`src/rtl/fetch_pc_unit.sv`:
```
// rtl/fetch_pc_unit.sv - F-stage PC, next-PC select and IF/ID register for the P5 MIPS core
//
// Holds the fetch PC and selects the next PC from four sources:
// sequential, branch, jump or jump-register.
// Drives the instruction ROM word address.
// Latches the fetched word, its PC and PC+4 into the D stage.
//
// Optional feature macro: FETCH_ADEL_EN
//   Defined:   misaligned or out-of-range fetches raise exc_adel_D
//              and inject a NOP into IF/ID.
//   Undefined: exc_adel_D is constant 0 and bad PCs simply alias into the ROM.
//
// Parameters:
//   RESET_PC   PC after reset and base address of the instruction ROM
//   IM_ADDR_W  instruction ROM word-address width
//
// Ports:
//   clk, reset  rising-edge clock, synchronous active-high reset
//   stall       hold PC and IF/ID (overrides flush_D)
//   flush_D     load a NOP bubble into IF/ID
//   npc_sel     00 pc+4, 01 br_target, 10 jump index, 11 jr_target
//   br_target   D-stage branch target
//   j_index     J/JAL 26-bit index
//   jr_target   forwarded rs for JR/JALR
//   im_addr     ROM word address (combinational read)
//   im_rdata    ROM word at im_addr
//   pc_F        current fetch PC
//   instr_D     IF/ID instruction
//   pc_D        IF/ID PC
//   pc4_D       IF/ID PC+4
//   exc_adel_D  IF/ID fetch address-error flag

module fetch_pc_unit #(
  parameter logic [31:0] RESET_PC  = 32'h0000_3000,
  parameter int          IM_ADDR_W = 10
) (
  input  logic                 clk,
  input  logic                 reset,
  input  logic                 stall,
  input  logic                 flush_D,
  input  logic [1:0]           npc_sel,
  input  logic [31:0]          br_target,
  input  logic [25:0]          j_index,
  input  logic [31:0]          jr_target,
  output logic [IM_ADDR_W-1:0] im_addr,
  input  logic [31:0]          im_rdata,
  output logic [31:0]          pc_F,
  output logic [31:0]          instr_D,
  output logic [31:0]          pc_D,
  output logic [31:0]          pc4_D,
  output logic                 exc_adel_D
);

  localparam logic [1:0] SEL_SEQ = 2'b00;
  localparam logic [1:0] SEL_BR  = 2'b01;
  localparam logic [1:0] SEL_J   = 2'b10;
  localparam logic [1:0] SEL_JR  = 2'b11;

  logic [31:0] pc_plus4;
  logic [31:0] next_pc;
  logic [31:0] pc_off;
  logic        fetch_adel;
  logic        unused_pc_off;

  // All PC arithmetic is 32-bit modulo; the carry out is dropped.
  assign pc_plus4 = pc_F + 32'd4;

  // Offset into the ROM window. High bits are discarded for addressing,
  // so out-of-range PCs alias modulo the ROM size.
  assign pc_off  = pc_F - RESET_PC;
  assign im_addr = pc_off[IM_ADDR_W+1:2];

  assign unused_pc_off = ^{pc_off[31:IM_ADDR_W+2], pc_off[1:0]};

  // The jump region comes from the instruction in D (pc4_D), not from pc_F.
  // This is the MIPS delay-slot definition of the 256 MB segment.
  always_comb begin
    next_pc = pc_plus4;
    case (npc_sel)
      SEL_SEQ: next_pc = pc_plus4;
      SEL_BR:  next_pc = br_target;
      SEL_J:   next_pc = {pc4_D[31:28], j_index, 2'b00};
      SEL_JR:  next_pc = jr_target;
      default: next_pc = pc_plus4;
    endcase
  end

`ifdef FETCH_ADEL_EN
  localparam logic [32:0] IM_BYTES = 33'd4 << IM_ADDR_W;

  // pc_F is inside [RESET_PC, RESET_PC + IM_BYTES) exactly when the modulo
  // offset is below IM_BYTES. A PC below the base wraps to a huge offset.
  always_comb begin
    fetch_adel = (pc_F[1:0] != 2'b00) || ({1'b0, pc_off} >= IM_BYTES);
  end
`else
  assign fetch_adel = 1'b0;
`endif

  // Priority on each edge: reset > stall > flush_D > normal.
  // During a stall the redirect is not lost: D is also held, so it
  // presents the same npc_sel again on the first unstalled cycle.
  always_ff @(posedge clk) begin
    if (reset) begin
      pc_F       <= RESET_PC;
      instr_D    <= 32'h0;
      pc_D       <= 32'h0;
      pc4_D      <= 32'h0;
      exc_adel_D <= 1'b0;
    end else if (stall) begin
      pc_F       <= pc_F;
      instr_D    <= instr_D;
      pc_D       <= pc_D;
      pc4_D      <= pc4_D;
      exc_adel_D <= exc_adel_D;
    end else if (flush_D) begin
      // Bubble keeps its PC fields so debug traces still show the slot.
      pc_F       <= next_pc;
      instr_D    <= 32'h0;
      pc_D       <= pc_F;
      pc4_D      <= pc_plus4;
      exc_adel_D <= 1'b0;
    end else begin
      pc_F       <= next_pc;
      instr_D    <= fetch_adel ? 32'h0 : im_rdata;
      pc_D       <= pc_F;
      pc4_D      <= pc_plus4;
      exc_adel_D <= fetch_adel;
    end
  end

endmodule

```
`config.mk`:
```
export PLATFORM = ihp-sg13g2
export DESIGN_NAME = fetch_pc_unit
export DESIGN_NICKNAME = d
export VERILOG_FILES = /design/src/rtl/fetch_pc_unit.sv
export SDC_FILE = /design/constraint.sdc
export NUM_CORES = 1
export LEC_CHECK = 0
export ABC_AREA = 1
export BUFFER_PORTS_ARGS = -buffer_cell sg13g2_buf_1
export CAP_MARGIN = 20
export CORE_ASPECT_RATIO = 1.4
export CORE_MARGIN = 20
export CORE_UTILIZATION = 54
export DETAILED_ROUTE_END_ITERATION = 8
export GPL_TIMING_DRIVEN = 0
export PLACE_DENSITY = 0.88
export SLEW_MARGIN = 20
export SYNTH_ARGS = -nofsm -noshare
export SYNTH_HDL_FRONTEND = slang
export SYNTH_SLANG_ARGS = --single-unit
export TNS_END_PERCENT = 10
```
`constraint.sdc`:
```
create_clock -name clk -period 5.2 [get_ports clk]
set_input_delay 1.04 -clock clk [delete_from_list [all_inputs] [get_ports clk]]
set_output_delay 1.04 -clock clk [all_outputs]
set_load 0.03 [all_outputs]
```
**Yosys cells after proc, flatten, opt, wreduce, memory -nomap -nowiden**

Index checks and enable logic that the tools add are counted.

- Register bits after elaboration: 128
- Latch bits: 0
- Bits in writable memories: 0
- ROM bits: 0
- Bits of input ports: 128
- Logic and storage cells: 12
- Memories: 0

- Add/sub/neg operators: 2
- Multiply operators: 0
- Divide/modulo/power cells: 0
- $lt $le $gt $ge: 0
- Equal/unequal tests: 3
- Shift-type cells: 0
- Muxes and demuxes: 2
- Bitwise operators: 0
- Reduce and logical (&&, ||, !) cells: 1

Operators by type and width:

| cell | count |
|---|---|
| 32-bit case mux with 4 select lines | 1 |
| 32-bit by 3-bit adder with 32-bit output (second input constant) | 1 |
| 32-bit 2-to-1 mux | 1 |
| 12-bit by 1-bit subtractor with 12-bit output (second input constant) | 1 |
| 2-bit equality test (second input constant) | 2 |
| 2-bit by 1-bit equality test with 1-bit output (second input constant) | 1 |
| 2-bit zero test | 1 |

**Logic depth before layout (Yosys ltp)**

Gate-level depths: netlist of run 1.

- Word-level depth: 2
- Gate-level depth with buffers: 17
- Mapped depth without buffers: 15

**Worst setup path before layout of run 1**

OpenSTA, ideal clock, no wires.

- Kind: flip-flop to flip-flop
- Start point: register pc_F[2]
- End point: register pc_F[31]
- Library setup time: 0.125 ns
- Data arrival time: 2.442 ns
- Path slack: 2.633 ns
- Cell stages (with the launch flop): 18
- Path buffers: 2
- Clock period less this slack: 2.567 ns
- Path through: dfrbpq_1 > buf_8 > nand3_1 > buf_4 > nor3_2 > nand4_1 > nor3_2 > nand4_1 > nor3_2 > nand4_1 > nor3_2 > nand4_1 > nor3_2 > nand3_1 > nand2_2 > nand2_2 > nand2_2 > a21oi_2

- Cells in the longest elaborated chain, start to end: 2

Ends and longest elaborated chain:

| what | RTL line | source |
|---|---|---|
| start: declaration | 47 | `output logic [31:0] pc_F,` |
| start signal: assignment | 111 | `pc_F <= pc_F;` |
| start signal: assignment | 118 | `pc_F <= next_pc;` |
| start signal: assignment | 124 | `pc_F <= next_pc;` |
| 32-bit by 3-bit adder with 32-bit output | 66 | `assign pc_plus4 = pc_F + 32'd4;` |
| 32-bit case mux with 4 select lines | 79 | `case (npc_sel)` |

Every way passes these cells.
A chain may end at the register's enable or synchronous reset.

**Worst setup path after layout of run 1**

- Start point: register pc_F[3]
- End point: register pc4_D[31]

- Cells in the longest elaborated chain, start to end: 1

Ends and longest elaborated chain:

| what | RTL line | source |
|---|---|---|
| 32-bit by 3-bit adder with 32-bit output | 66 |  |
| end signal: assignment | 114 | `pc4_D <= pc4_D;` |
| end signal: assignment | 121 | `pc4_D <= pc_plus4;` |
| end signal: assignment | 127 | `pc4_D <= pc_plus4;` |
| end: declaration | 50 | `output logic [31:0] pc4_D,` |

Every way passes these cells.

==> results of run 1 <==
==> worst reg2reg max path, stage delays in order (launching register included) <==
cell             delay (ns)
sg13g2_dfrbpq_1        0.29
sg13g2_nand3_1         0.13
sg13g2_buf_4           0.11
sg13g2_nor3_2          0.16
sg13g2_nand4_1         0.28
sg13g2_nor3_2          0.21
sg13g2_nand4_1         0.28
sg13g2_nor3_2          0.23
sg13g2_nand4_1         0.27
sg13g2_nor3_2          0.20
sg13g2_nand4_1         0.28
sg13g2_nor3_2          0.22
sg13g2_nand3_1         0.20
sg13g2_nand2_2         0.06
sg13g2_nand2_2         0.07
sg13g2_nor2_2          0.06
sg13g2_nor2_1          0.04
==> registers in the layout, indices dropped and copies added (netlist names) <==
| name | flops |
|---|---|
| instr_D | 32 |
| pc4_D | 30 |
| pc_D | 32 |
| pc_F | 32 |
==> metrics by stage <==
stage	hold slack (ns)	setup WS, ns
5_1_grt	0.324	1.65
3_3_place_gp	0.281	2.20
6_report	0.306	1.97
3_5_place_dp	0.299	2.07
4_1_cts	0.306	2.05
2_1_floorplan	0.311	2.63
==> cell type report <==
class,count,share of cell area
multi-input combinational,398,0.254
tie,127,0.0583
clock buffer,49,0.0951
inverter,69,0.0239
timing repair buffer,314,0.144
sequential,126,0.390
buffer,69,0.0334
clock inverter,2,0.000688
==> cell families (layout without fill, tap and decap cells) <==
group,count (synthesis),count (layout)
buffers and inverters,138,503
DFF,126,126
xor gates and xnor gates,18,18
other,2,127
AOI/OAI and AO/OA,260,260
and+or+nand+nor,120,120
==> layer usage <==
layer	wire, um	vias up	global-route usage	part of all wire
Metal1	-	3297	-	-
Metal4	2740	4	0.0111	0.080
Metal2	17500	3047	0.359	0.51
Metal5	10	-	0	0.00029
Metal3	14100	388	0.193	0.41
==> how the worst max path moves through the flow <==
stage                              start                endpoint  slack (ns)  depth (start not counted)
finish              pc_F[3]$_SDFFE_PP0N_  pc4_D[31]$_SDFFE_PP0N_        1.97                         16
global route        pc_F[3]$_SDFFE_PP0N_   pc_F[31]$_SDFFE_PP0N_        1.65                         16
CTS                 pc_F[3]$_SDFFE_PP0N_  pc4_D[31]$_SDFFE_PP0N_        2.05                         16
detailed placement  pc_F[3]$_SDFFE_PP0N_  pc4_D[31]$_SDFFE_PP0N_        2.07                         16
global placement    pc_F[3]$_SDFFE_PP0N_   pc_F[31]$_SDFFE_PP0N_        2.20                         16
floorplan           pc_F[2]$_SDFFE_PP0N_   pc_F[31]$_SDFFE_PP0N_        2.63                         17
==> cells in the final DEF, fill, tap and decap left out, types with 2 or more instances in the layout <==
cell type / instances
sg13g2_a21o_1: 21
sg13g2_a21oi_1: 79
sg13g2_a221oi_1: 50
sg13g2_a22oi_1: 35
sg13g2_and2_1: 2
sg13g2_buf_1: 379
sg13g2_buf_16: 16
sg13g2_buf_2: 2
sg13g2_buf_8: 34
sg13g2_dfrbpq_1: 126
sg13g2_inv_1: 70
sg13g2_nand2_1: 36
sg13g2_nand2_2: 3
sg13g2_nand3_1: 4
sg13g2_nand4_1: 5
sg13g2_nor2_1: 53
sg13g2_nor2b_1: 8
sg13g2_nor3_2: 5
sg13g2_o21ai_1: 74
sg13g2_tiehi: 126
sg13g2_xnor2_1: 18
==> power groups by stage <==
stage | Sequential, uW | Clock, uW | Combinational [uW]
floorplan | 1460 | 0 | 111
global placement | 1410 | 0 | 257
detailed placement | 1420 | 0 | 273
CTS | 1410 | 1270 | 275
global route | 1410 | 1320 | 303
finish | 1410 | 1270 | 278
==> results_tabular.tex, run 1 <==
\begin{tabular}{lr}
\hline
Metric & Value \\
\hline
\multicolumn{2}{l}{\textbf{Outcome}} \\
\quad Run status & complete, but fails checks \\
\quad Violated checks & max-fanout violations \\
\multicolumn{2}{l}{\textbf{Run}} \\
\quad Maximum capacitance violations & 0 \\
\multicolumn{2}{l}{\textbf{Setup path}} \\
\quad Endpoint of the lowest-slack register-to-register path & pc4\_D[31]\$\_SDFFE\_PP0N\_ \\
\quad Buffers \& Inverters on Critical Path & 1 \\
\quad Sort of element at the end of the critical path & register \\
\quad CP required & around 5.4 ns \\
\quad Type of the setup path with the least slack & reg -> reg \\
\quad Launching element type of the critical path & register \\
\quad Largest delay contributor family on the critical path & simple AND/OR/NAND/NOR gates \\
\quad CP max-delay cell & sg13g2\_dfrbpq\_1 \\
\quad Critical-path maximum fanout & 7 \\
\quad Critical-path cell list & nand3\_1 -> buf\_4 -> nor3\_2 -> nand4\_1 -> nor3\_2 -> nand4\_1 -> nor3\_2 -> nand4\_1 -> nor3\_2 -> nand4\_1 -> nor3\_2 -> nand3\_1 -> nand2\_2 -> nand2\_2 -> nor2\_2 -> nor2\_1 \\
\quad Peak per-stage delay on the critical path & a little under 0.3 ns \\
\quad Most numerous cell on the critical path & sg13g2\_nor3\_2 \\
\quad Reg2Reg Setup Slack & 1.97 ns \\
\quad R2r worst-path depth & 16 \\
\quad Data arrival time of the worst path & between 3 and 4 ns \\
\quad Worst r2r src & pc\_F[3]\$\_SDFFE\_PP0N\_ \\
\multicolumn{2}{l}{\textbf{Clocking}} \\
\quad Latest clock arrival within the worst-skew pair & around 0.38 ns \\
\quad CTS tree & done \\
\quad Max clock buf depth & 3 \\
\quad Number of sinks driven by the clock tree & about 130 \\
\quad Num CTS Buffers & 49 \\
\quad Clk pin slew, worst setup/hold paths & around 0.02 ns \\
\quad Post-CTS setup-driven buffer insertion count & 0 \\
\quad PostCTS Resize Cnt & 0 \\
\quad Root buf cell & sg13g2\_buf\_8 \\
\quad Number of buffers added to fix hold violations after cts & 0 \\
\quad Number of H-tree branching levels & 5 \\
\multicolumn{2}{l}{\textbf{Timing}} \\
\quad Number of max-fanout violations in the final report & 1 \\
\quad Peak clock frequency supported by timing & roughly 310 MHz \\
\quad Count of final setup violators & 0 \\
\quad Layout Skew & approximately 0.016 ns \\
\quad Min Tclk post-route & about 3.2 ns \\
\quad Final hold vios & 0 \\
\quad Worst-margin pin slew & approximately 0.28 ns \\
\quad Final worst-path cycle share & 0.621 \\
\quad Summed negative setup slack over all endpoints & 0 ns \\
\quad Setup repair after global routing missed its margin & false \\
\quad Headroom to the max-slew limit & 0.888 \\
\quad Final number of max-transition violations & 0 \\
\multicolumn{2}{l}{\textbf{GRT}} \\
\quad Overall global routing resource usage & 0.136 \\
\quad First-pass GRT wire length & around 50,000 um \\
\quad Largest net degree at the start of global routing & 17 \\
\quad Antenna violations before repair & 0 \\
\quad Aggregate global routing overflow & 0 \\
\quad Vias in the first global route & roughly 6,500 \\
\multicolumn{2}{l}{\textbf{Logic synthesis}} \\
\quad Combinational family with the most area after synthesis & compound AO/OA/AOI/OAI gates \\
\quad Fraction of synthesized cell area in xor and xnor cells & 0.0235 \\
\quad Complex-gate fraction of the synthesized area & 0.250 \\
\quad Area share of the largest cell type after synthesis & 0.555 \\
\quad Register area share after synthesis & 0.555 \\
\quad Number of different library cells in the post-synthesis netlist & 28 \\
\quad Simple-gate portion of the synthesized area & 0.0886 \\
\quad Ranking of synthesized cells by instance count & 126 x sg13g2\_dfrbpq\_1, 79 x sg13g2\_a21oi\_1, 74 x sg13g2\_o21ai\_1 \\
\quad Number of flip-flops and latches in the synthesized netlist & between 100 and 150 \\
\quad Post-synth design cell area & 11,100 um2 \\
\quad Cell type with the largest total area after synthesis & sg13g2\_dfrbpq\_1 \\
\quad Cell types occupying the most area after synthesis & sg13g2\_dfrbpq\_1 56\%, sg13g2\_a221oi\_1 6.5\%, sg13g2\_a21oi\_1 6.4\% \\
\quad Main flop type after synthesis & sg13g2\_dfrbpq\_1 \\
\quad Proportion of synthesized area in mux cells & 0 \\
\quad Synthesized area divided by synthesized cell count & between 15 and 20 um2 \\
\quad Most frequent cell after synthesis & sg13g2\_dfrbpq\_1 \\
\quad Yosys synthesis warning count & 1 \\
\quad Post-synthesis cell count & roughly 660 \\
\multicolumn{2}{l}{\textbf{Power}} \\
\quad Static power due to leakage & around 0.37 uW \\
\quad Total internal power & roughly 2400 uW \\
\quad Logic pwr share & 0.094 \\
\quad Sw power & 581 uW \\
\quad Power per cell area & 187 nW/um2 \\
\quad Clock network fraction of design power & 0.430 \\
\quad PnR Total Power & around 3000 uW \\
\quad IR Drop Worst-Case VDD & 3.15 mV \\
\quad Switching power share of the total & 0.197 \\
\quad Proportion of power drawn by flip-flops and latches & 0.476 \\
\multicolumn{2}{l}{\textbf{Detailed routing}} \\
\quad Length of the first detailed-routing pass in iterations & 5 \\
\quad Average routed wire per standard cell & $\sim$30 um \\
\quad Number of violations reported at the end of detailed-routing iteration 0 & 466 \\
\quad DRC & 0 \\
\quad Post-DR vias/cell & 5.84 \\
\quad Via total after detailed routing & between 6,000 and 7,000 \\
\quad Detailed-route wire length & $\sim$34,000 um \\
\quad Final antenna-violating net count & 0 \\
\multicolumn{2}{l}{\textbf{Min path}} \\
\quad Endpoint, Worst Hold & pc\_D[3]\$\_SDFFE\_PP0N\_ \\
\quad Hold Path Stages & 2 \\
\quad Launch point of the worst hold path & pc\_D[3]\$\_SDFFE\_PP0N\_ \\
\quad Class of the most critical hold timing path & reg -> reg \\
\multicolumn{2}{l}{\textbf{Floorplan}} \\
\quad Total number of placement rows & 44 \\
\quad Floorplan core area & 20,100 um2 \\
\quad Tap Count & 0 \\
\quad Total I/O pin count & around 270 \\
\quad Starting utilization of the core area & 0.552 \\
\quad Die boundary width & 161 um \\
\quad Die Footprint & 33,800 um2 \\
\quad Die outline height & approximately 210 um \\
\multicolumn{2}{l}{\textbf{Cells and area}} \\
\quad Finished Cell Area & 15,800 um2 \\
\quad Diodes inserted & 0 \\
\quad Area growth from synthesis to layout & 42.3\% \\
\quad Number of nets at the end of the flow & around 1,300 \\
\quad Non-Filler Instances & between 1,000 and 1,500 \\
\quad Fin util & 0.786 \\
\quad Fraction of layout instances using a drive strength above 1 & 0.0555 \\
\quad Count of fill cells added during filler insertion & between 800 and 900 \\
\quad Storage element area & approximately 6200 um2 \\
\quad Multi-input logic area & 4020 um2 \\
\multicolumn{2}{l}{\textbf{Place}} \\
\quad Placed Area & between 10,000 and 15,000 um2 \\
\quad Number of input and output port buffers inserted & around 260 \\
\quad Total placed cells including tap cells & approximately 1,100 \\
\quad RePlAce Congestion & about 0.62 \\
\quad HPWL Detailed & around 28,000 um \\
\hline
\end{tabular}
No activity file was read; power rests on OpenSTA's default activity.
==> run 2: changes to the inputs <==
- CORE_UTILIZATION: 54 -> 50
- PLACE_DENSITY: 0.88 -> 0.82
- clock period: 5.2 -> 3 ns (I/O delays scaled with it)
==> run 2 against run 1 <==
Against the previous run:
- the flow still finishes with violations (max-fanout violations)
- critical endpoint is now pc_F[30]$_SDFFE_PP0N_
- global-route usage fell by 0.46 points
- clock skew shrank 0.011 ns
- utilization down 4.0 points
- via count up 0.56%
- wire length rose by 4.3%
- design area up 0.96%
- cell count up 1.7%
==> results_tabular.tex, run 2 (synthesized netlist as in run 1, its figures left out) <==
\begin{tabular}{lr}
\hline
Metric & Value \\
\hline
\multicolumn{2}{l}{\textbf{Outcome}} \\
\quad Run status & complete, but fails checks (unchanged) \\
\quad Violated checks & max-fanout violations (unchanged) \\
\multicolumn{2}{l}{\textbf{GRT}} \\
\quad Largest net degree at the start of global routing & 17 (unchanged) \\
\quad Antenna violations before repair & 0 (unchanged) \\
\quad Aggregate global routing overflow & 0 (unchanged) \\
\quad Vias in the first global route & 6,558 (was 6,476) \\
\quad Overall global routing resource usage & 0.131 (was 0.136) \\
\quad First-pass GRT wire length & 51,700 um (was 50,300 um) \\
\multicolumn{2}{l}{\textbf{Cells and area}} \\
\quad Multi-input logic area & 4020 um2 (unchanged) \\
\quad Most used cells in the layout excluding fill and tap cells & 395 x sg13g2\_buf\_1, 126 x sg13g2\_dfrbpq\_1, 126 x sg13g2\_tiehi, 79 x sg13g2\_a21oi\_1, 74 x sg13g2\_o21ai\_1 (was 379 x sg13g2\_buf\_1, 126 x sg13g2\_dfrbpq\_1, 126 x sg13g2\_tiehi, 79 x sg13g2\_a21oi\_1, 74 x sg13g2\_o21ai\_1) \\
\quad Area growth from synthesis to layout & 43.7\% (was 42.3\%) \\
\quad Non-Filler Instances & 1,174 (was 1,154) \\
\quad Commonest non-fill, non-tap cell in the layout & sg13g2\_buf\_1 (unchanged) \\
\quad Fraction of layout instances using a drive strength above 1 & 0.0579 (was 0.0555) \\
\quad Diodes inserted & 0 (unchanged) \\
\quad Largest regs & instr\_D (32), pc\_D (32), pc\_F (32) (unchanged) \\
\quad Count of fill cells added during filler insertion & 986 (was 865) \\
\quad Number of nets at the end of the flow & 1,302 (was 1,282) \\
\quad Storage element area & 6170 um2 (unchanged) \\
\multicolumn{2}{l}{\textbf{Setup path}} \\
\quad Type of the setup path with the least slack & reg -> reg (unchanged) \\
\quad Critical-path maximum fanout & 7 (unchanged) \\
\quad Launching element type of the critical path & register (unchanged) \\
\quad Peak per-stage delay on the critical path & 0.28 ns (was 0.29 ns) \\
\quad CP max-delay cell & sg13g2\_dfrbpq\_1 (unchanged) \\
\quad Critical-path cell list & nand3\_1 -> buf\_4 -> nor3\_2 -> nand4\_1 -> buf\_2 -> nor3\_2 -> nand4\_1 -> buf\_2 -> nor3\_2 -> nand4\_1 -> buf\_2 -> nor3\_2 -> nand4\_1 -> buf\_2 -> nor3\_2 -> nand3\_1 -> buf\_1 -> nand3\_1 -> a21oi\_1 (was nand3\_1 -> buf\_4 -> nor3\_2 -> nand4\_1 -> nor3\_2 -> nand4\_1 -> nor3\_2 -> nand4\_1 -> nor3\_2 -> nand4\_1 -> nor3\_2 -> nand3\_1 -> nand2\_2 -> nand2\_2 -> nor2\_2 -> nor2\_1) \\
\quad Most numerous cell on the critical path & sg13g2\_nor3\_2 (unchanged) \\
\quad Largest delay contributor family on the critical path & simple AND/OR/NAND/NOR gates (unchanged) \\
\quad Sort of element at the end of the critical path & register (unchanged) \\
\quad CP required & 3.24 ns (was 5.44 ns) \\
\quad Stages on worst setup path & 19 (was 16) \\
\quad Data arrival time of the worst path & 3.18 ns (was 3.47 ns) \\
\quad Buffers \& Inverters on Critical Path & 6 (was 1) \\
\quad R2r worst-path depth & 19 (was 16) \\
\multicolumn{2}{l}{\textbf{Place}} \\
\quad RePlAce Congestion & 0.628 (was 0.622) \\
\quad Total placed cells including tap cells & 1,103 (unchanged) \\
\quad Number of input and output port buffers inserted & 263 (unchanged) \\
\quad HPWL Detailed & 29,000 um (was 28,400 um) \\
\quad Pre-CTS setup slack & -0.113 ns (was 2.07 ns) \\
\multicolumn{2}{l}{\textbf{Detailed routing}} \\
\quad Detailed-route wire length & 35,800 um (was 34,300 um) \\
\quad Via total after detailed routing & 6,774 (was 6,736) \\
\quad Average routed wire per standard cell & 30.5 um (was 29.7 um) \\
\quad Post-DR vias/cell & 5.77 (was 5.84) \\
\quad Final antenna-violating net count & 0 (unchanged) \\
\quad Number of violations reported at the end of detailed-routing iteration 0 & 421 (was 466) \\
\quad DRC & 0 (unchanged) \\
\quad Length of the first detailed-routing pass in iterations & 4 (was 5) \\
\multicolumn{2}{l}{\textbf{Clocking}} \\
\quad Root buf cell & sg13g2\_buf\_8 (unchanged) \\
\quad Number of H-tree branching levels & 5 (unchanged) \\
\quad Latest clock arrival within the worst-skew pair & 0.36 ns (was 0.38 ns) \\
\quad Number of sinks driven by the clock tree & 126 (unchanged) \\
\quad Num CTS Buffers & 49 (unchanged) \\
\quad PostCTS Resize Cnt & 0 (unchanged) \\
\quad Max clock buf depth & 3 (unchanged) \\
\quad Clk pin slew, worst setup/hold paths & 0.02 ns (about the same) \\
\quad CTS tree & done (unchanged) \\
\multicolumn{2}{l}{\textbf{Floorplan}} \\
\quad Floorplan core area & 21,400 um2 (was 20,100 um2) \\
\quad Die Footprint & 35,900 um2 (was 33,800 um2) \\
\quad Total number of placement rows & 45 (was 44) \\
\quad Starting utilization of the core area & 0.520 (was 0.552) \\
\quad Die boundary width & 166 um (was 161 um) \\
\quad Tap Count & 0 (unchanged) \\
\quad Total I/O pin count & 267 (unchanged) \\
\quad Die outline height & 216 um (was 210 um) \\
\multicolumn{2}{l}{\textbf{Timing}} \\
\quad Count of final setup violators & 0 (unchanged) \\
\quad Peak clock frequency supported by timing & 340 MHz (was 310 MHz) \\
\quad Summed negative setup slack over all endpoints & 0 ns (unchanged) \\
\quad Final number of max-transition violations & 0 (unchanged) \\
\quad Headroom to the max-slew limit & 0.888 (about the same) \\
\quad Worst setup margin & 0.0607 ns (was 1.97 ns) \\
\quad Final worst-path cycle share & 0.980 (was 0.621) \\
\quad Min Tclk post-route & 2.94 ns (was 3.23 ns) \\
\quad Final hold vios & 0 (unchanged) \\
\quad Worst-margin pin slew & 0.281 ns (was 0.282 ns) \\
\quad Layout Skew & 0.00465 ns (was 0.0159 ns) \\
\quad Number of max-fanout violations in the final report & 1 (unchanged) \\
\quad Worst hold slack after final layout & 0.299 ns (was 0.306 ns) \\
\multicolumn{2}{l}{\textbf{Power}} \\
\quad IR Drop Worst-Case VDD & 20.2 mV (was 3.15 mV) \\
\quad Static power due to leakage & 0.436 uW (was 0.369 uW) \\
\quad Power per cell area & 322 nW/um2 (was 187 nW/um2) \\
\multicolumn{2}{l}{\textbf{Min path}} \\
\quad Class of the most critical hold timing path & reg -> reg (unchanged) \\
\quad Hold Path Stages & 2 (unchanged) \\
\multicolumn{2}{l}{\textbf{Run}} \\
\quad Maximum capacitance violations & 0 (unchanged) \\
\hline
\end{tabular}
-- run 2: worst min-delay path, stage by stage, from the launching register on --
cell,delay [ns]
sg13g2_dfrbpq_1,0.18
sg13g2_inv_1,0.04
sg13g2_a21oi_1,0.05
-- run 2: timing repair --
action / 4_1_cts / 5_1_grt
hold buffers: 0 / 0
setup endpoints to repair: 10 / 14
setup buffers: 3 / 17
pin swaps: 2 / 9
-- run 2: per-stage QoR --
step / util / power [uW] / instance area, um2
floorplan: - / 2730 / 12000
global placement: 0.651 / 2900 / 13900
detailed placement: 0.669 / 2930 / 14300
CTS: 0.740 / 5140 / 15800
global route: 0.746 / 5280 / 16000
finish: 0.746 / 5140 / 16000
-- run 2: report_power, final --
group	internal [uW]	switching (uW)	total (uW)
Combinational	143	340	484
Clock	1580	641	2220
Sequential	2390	46.0	2440
-- run 2: routing by layer --
metal   routed length [um]  GRT usage  vias to the layer above
Metal5                  86          0                        -
Metal4                2770    0.00919                       13
Metal3               15600      0.200                      363
Metal2               17300      0.332                     3074
Metal1                   -          -                     3324
-- run 2: layout make-up --
cell class | instances | area share
buffer | 69 | 0.0331
clock buffer | 49 | 0.0942
clock inverter | 2 | 0.000682
inverter | 69 | 0.0236
multi-input combinational | 398 | 0.252
sequential | 126 | 0.387
tie | 127 | 0.0577
timing repair buffer | 334 | 0.152
-- run 2: path summary, 6_finish.rpt --
check | endpoint | slack (ns) | start
max | pc_F[30]$_SDFFE_PP0N_ | 0.06 | pc_F[3]$_SDFFE_PP0N_
min | pc_D[3]$_SDFFE_PP0N_ | 0.30 | pc_D[3]$_SDFFE_PP0N_
max reg2reg | pc_F[30]$_SDFFE_PP0N_ | 0.06 | pc_F[3]$_SDFFE_PP0N_
min reg2reg | pc_D[3]$_SDFFE_PP0N_ | 0.30 | pc_D[3]$_SDFFE_PP0N_
==> run 3: changes to the inputs <==
- CORE_UTILIZATION: 50 -> 51
- CTS_BUF_LIST: not set -> sg13g2_buf_8
- PLACE_DENSITY: 0.82 -> 0.84
==> run 3 against run 2 <==
Against the previous run:
- power is 8.9% lower
- sequential cell count stayed put
- worst hold slack better by 0.0023 ns
- die area is 1.5% lower
- non-clock buffer count is 8 lower
- clock power is 20% lower
- sequential share of layout area is 1.0 points higher
- register-to-register slack better by 0.10 ns
- the run still ends with max-fanout violations unresolved
- cell count is 0.68% lower
- global-route usage is 0.086 points lower
==> results_tabular.tex, run 3 (synthesized netlist as in run 1, its figures left out) <==
\begin{tabular}{lr}
\hline
Metric & Value \\
\hline
\multicolumn{2}{l}{\textbf{Outcome}} \\
\quad Run status & complete, but fails checks (unchanged) \\
\quad Violated checks & max-fanout violations (unchanged) \\
\multicolumn{2}{l}{\textbf{Place}} \\
\quad HPWL Detailed & 28,600 um (was 29,000 um) \\
\quad Number of input and output port buffers inserted & 263 (unchanged) \\
\quad RePlAce Congestion & 0.624 (was 0.628) \\
\multicolumn{2}{l}{\textbf{Clocking}} \\
\quad Num CTS Buffers & 49 (unchanged) \\
\quad Number of H-tree branching levels & 5 (unchanged) \\
\quad Root buf cell & sg13g2\_buf\_8 (unchanged) \\
\quad CTS tree & done (unchanged) \\
\quad Max clock buf depth & 3 (unchanged) \\
\quad Number of sinks driven by the clock tree & 126 (unchanged) \\
\quad Number of buffers added to fix hold violations after cts & 0 (unchanged) \\
\quad Latest clock arrival within the worst-skew pair & 0.30 ns (was 0.36 ns) \\
\quad Clk pin slew, worst setup/hold paths & 0.02 ns (about the same) \\
\multicolumn{2}{l}{\textbf{Cells and area}} \\
\quad Largest regs & instr\_D (32), pc\_D (32), pc\_F (32) (unchanged) \\
\quad Area growth from synthesis to layout & 40.0\% (was 43.7\%) \\
\quad Diodes inserted & 0 (unchanged) \\
\quad Commonest non-fill, non-tap cell in the layout & sg13g2\_buf\_1 (unchanged) \\
\quad Fin util & 0.736 (was 0.746) \\
\quad Most used cells in the layout excluding fill and tap cells & 388 x sg13g2\_buf\_1, 126 x sg13g2\_tiehi, 125 x sg13g2\_dfrbpq\_1, 79 x sg13g2\_a21oi\_1, 74 x sg13g2\_o21ai\_1 (was 395 x sg13g2\_buf\_1, 126 x sg13g2\_dfrbpq\_1, 126 x sg13g2\_tiehi, 79 x sg13g2\_a21oi\_1, 74 x sg13g2\_o21ai\_1) \\
\quad Fraction of layout instances using a drive strength above 1 & 0.0583 (was 0.0579) \\
\quad Number of nets at the end of the flow & 1,294 (was 1,302) \\
\multicolumn{2}{l}{\textbf{GRT}} \\
\quad Largest net degree at the start of global routing & 17 (unchanged) \\
\quad Overall global routing resource usage & 0.130 (was 0.131) \\
\quad First-pass GRT wire length & 49,900 um (was 51,700 um) \\
\quad Antenna violations before repair & 0 (unchanged) \\
\quad Aggregate global routing overflow & 0 (unchanged) \\
\quad Vias in the first global route & 6,519 (was 6,558) \\
\multicolumn{2}{l}{\textbf{Setup path}} \\
\quad Critical-path maximum fanout & 6 (was 7) \\
\quad Buffers \& Inverters on Critical Path & 6 (unchanged) \\
\quad Most numerous cell on the critical path & sg13g2\_nor3\_2 (unchanged) \\
\quad Peak per-stage delay on the critical path & 0.23 ns (was 0.28 ns) \\
\quad Sort of element at the end of the critical path & register (unchanged) \\
\quad CP max-delay cell & sg13g2\_dfrbpq\_1 (unchanged) \\
\quad CP required & 3.17 ns (was 3.24 ns) \\
\quad Critical-path cell list & buf\_8 -> nand3\_1 -> buf\_4 -> nor3\_2 -> nand4\_1 -> buf\_2 -> nor3\_2 -> nand4\_1 -> buf\_2 -> nor3\_2 -> nand4\_1 -> nor3\_2 -> nand4\_1 -> buf\_2 -> nor3\_2 -> nand3\_1 -> buf\_1 -> nand2\_1 -> a21oi\_1 (was nand3\_1 -> buf\_4 -> nor3\_2 -> nand4\_1 -> buf\_2 -> nor3\_2 -> nand4\_1 -> buf\_2 -> nor3\_2 -> nand4\_1 -> buf\_2 -> nor3\_2 -> nand4\_1 -> buf\_2 -> nor3\_2 -> nand3\_1 -> buf\_1 -> nand3\_1 -> a21oi\_1) \\
\quad Type of the setup path with the least slack & reg -> reg (unchanged) \\
\quad Data arrival time of the worst path & 3.01 ns (was 3.18 ns) \\
\quad Launching element type of the critical path & register (unchanged) \\
\quad Largest delay contributor family on the critical path & simple AND/OR/NAND/NOR gates (unchanged) \\
\multicolumn{2}{l}{\textbf{Timing}} \\
\quad Layout Skew & 0.00962 ns (was 0.00465 ns) \\
\quad Final worst-path cycle share & 0.946 (was 0.980) \\
\quad Count of final setup violators & 0 (unchanged) \\
\quad Worst-margin pin slew & 0.283 ns (was 0.281 ns) \\
\quad Peak clock frequency supported by timing & 352 MHz (was 340 MHz) \\
\quad Number of max-fanout violations in the final report & 1 (unchanged) \\
\quad Final hold vios & 0 (unchanged) \\
\quad Headroom to the max-slew limit & 0.887 (was 0.888) \\
\quad Min Tclk post-route & 2.84 ns (was 2.94 ns) \\
\quad Final number of max-transition violations & 0 (unchanged) \\
\multicolumn{2}{l}{\textbf{Power}} \\
\quad PnR Total Power & 4690 uW (was 5140 uW) \\
\quad IR Drop Worst-Case VDD & 8.37 mV (was 20.2 mV) \\
\quad Static power due to leakage & 0.433 uW (was 0.436 uW) \\
\quad Power per cell area & 301 nW/um2 (was 322 nW/um2) \\
\multicolumn{2}{l}{\textbf{Detailed routing}} \\
\quad Via total after detailed routing & 6,635 (was 6,774) \\
\quad Post-DR vias/cell & 5.69 (was 5.77) \\
\quad Routed Metal4 length & 2560 um (was 2770 um) \\
\quad Wl on Metal2 & 17,200 um (was 17,300 um) \\
\quad DRC & 0 (unchanged) \\
\quad Detailed-route wire length & 34,700 um (was 35,800 um) \\
\quad Number of violations reported at the end of detailed-routing iteration 0 & 529 (was 421) \\
\quad Average routed wire per standard cell & 29.7 um (was 30.5 um) \\
\quad Total length of routed Metal3 wires & 15,000 um (was 15,600 um) \\
\quad Length of the first detailed-routing pass in iterations & 5 (was 4) \\
\quad Final antenna-violating net count & 0 (unchanged) \\
\multicolumn{2}{l}{\textbf{Floorplan}} \\
\quad Total number of placement rows & 45 (unchanged) \\
\quad Floorplan core area & 21,100 um2 (was 21,400 um2) \\
\quad Total I/O pin count & 267 (unchanged) \\
\quad Die outline height & 215 um (was 216 um) \\
\quad Tap Count & 0 (unchanged) \\
\quad Die Footprint & 35,400 um2 (was 35,900 um2) \\
\quad Die boundary width & 165 um (was 166 um) \\
\quad Starting utilization of the core area & 0.526 (was 0.520) \\
\multicolumn{2}{l}{\textbf{Run}} \\
\quad Maximum capacitance violations & 0 (unchanged) \\
\multicolumn{2}{l}{\textbf{Min path}} \\
\quad Class of the most critical hold timing path & reg -> reg (unchanged) \\
\hline
\end{tabular}
run 3: worst reg2reg max path, stage by stage, from the launching register on:
cell	delay, ns
sg13g2_dfrbpq_1	0.23
sg13g2_buf_8	0.11
sg13g2_nand3_1	0.07
sg13g2_buf_4	0.10
sg13g2_nor3_2	0.15
sg13g2_nand4_1	0.14
sg13g2_buf_2	0.12
sg13g2_nor3_2	0.15
sg13g2_nand4_1	0.14
sg13g2_buf_2	0.12
sg13g2_nor3_2	0.15
sg13g2_nand4_1	0.21
sg13g2_nor3_2	0.19
sg13g2_nand4_1	0.13
sg13g2_buf_2	0.12
sg13g2_nor3_2	0.17
sg13g2_nand3_1	0.20
sg13g2_buf_1	0.11
sg13g2_nand2_1	0.05
sg13g2_a21oi_1	0.06
run 3: worst paths after layout:
check                        from                endpoint  slack [ns]  cells past startpoint
max reg2reg  pc_F[2]$_SDFFE_PP0N_  pc4_D[30]$_SDFFE_PP0N_        0.16                     19
max          pc_F[2]$_SDFFE_PP0N_  pc4_D[30]$_SDFFE_PP0N_        0.16                     19
min reg2reg  pc_D[3]$_SDFFE_PP0N_    pc_D[3]$_SDFFE_PP0N_        0.30                      2
min          pc_D[3]$_SDFFE_PP0N_    pc_D[3]$_SDFFE_PP0N_        0.30                      2
run 3: layout make-up:
| type | instances | area, um2 |
|---|---|---|
| tie | 127 | 922 |
| clock inverter | 2 | 10.9 |
| multi-input combinational | 398 | 4020 |
| clock buffer | 49 | 1160 |
| fill | 1011 | 5580 |
| inverter | 69 | 377 |
| timing repair buffer | 326 | 2370 |
| buffer | 69 | 528 |
| sequential | 126 | 6170 |
run 3: power by group:
group,switching (uW),internal (uW)
clock network,572,1190
logic,340,143
registers,44.5,2390
run 3: through the flow:
| step | instance area [um2] | TNS [ns] | hold WS (ns) | instances | setup WS [ns] |
|---|---|---|---|---|---|
| floorplan | 12000 | 0 | 0.311 | 789 | 0.433 |
| global placement | 13900 | -0.115 | 0.280 | 1052 | -0.0502 |
| detailed placement | 14300 | -0.214 | 0.292 | 1103 | -0.0755 |
| CTS | 15500 | 0 | 0.300 | 1156 | 0.0356 |
| global route | 15600 | -0.231 | 0.321 | 1166 | -0.0572 |
| finish | 15600 | 0 | 0.301 | 1166 | 0.162 |
run 3: layer usage:
layer,vias to the layer above,share of wire,global-route usage
Metal1,3313,-,-
Metal2,3029,0.49,0.326
Metal3,293,0.43,0.197
Metal4,0,0.074,0.0129
Metal5,-,0,0
run 3: repair_timing:
action / 4_1_cts / 5_1_grt
setup buffers: 2 / 10
pin swaps: 2 / 6
resized for setup: 0 / 1
endpoints found under the hold margin: 0 / 0
setup endpoints to repair: 5 / 15
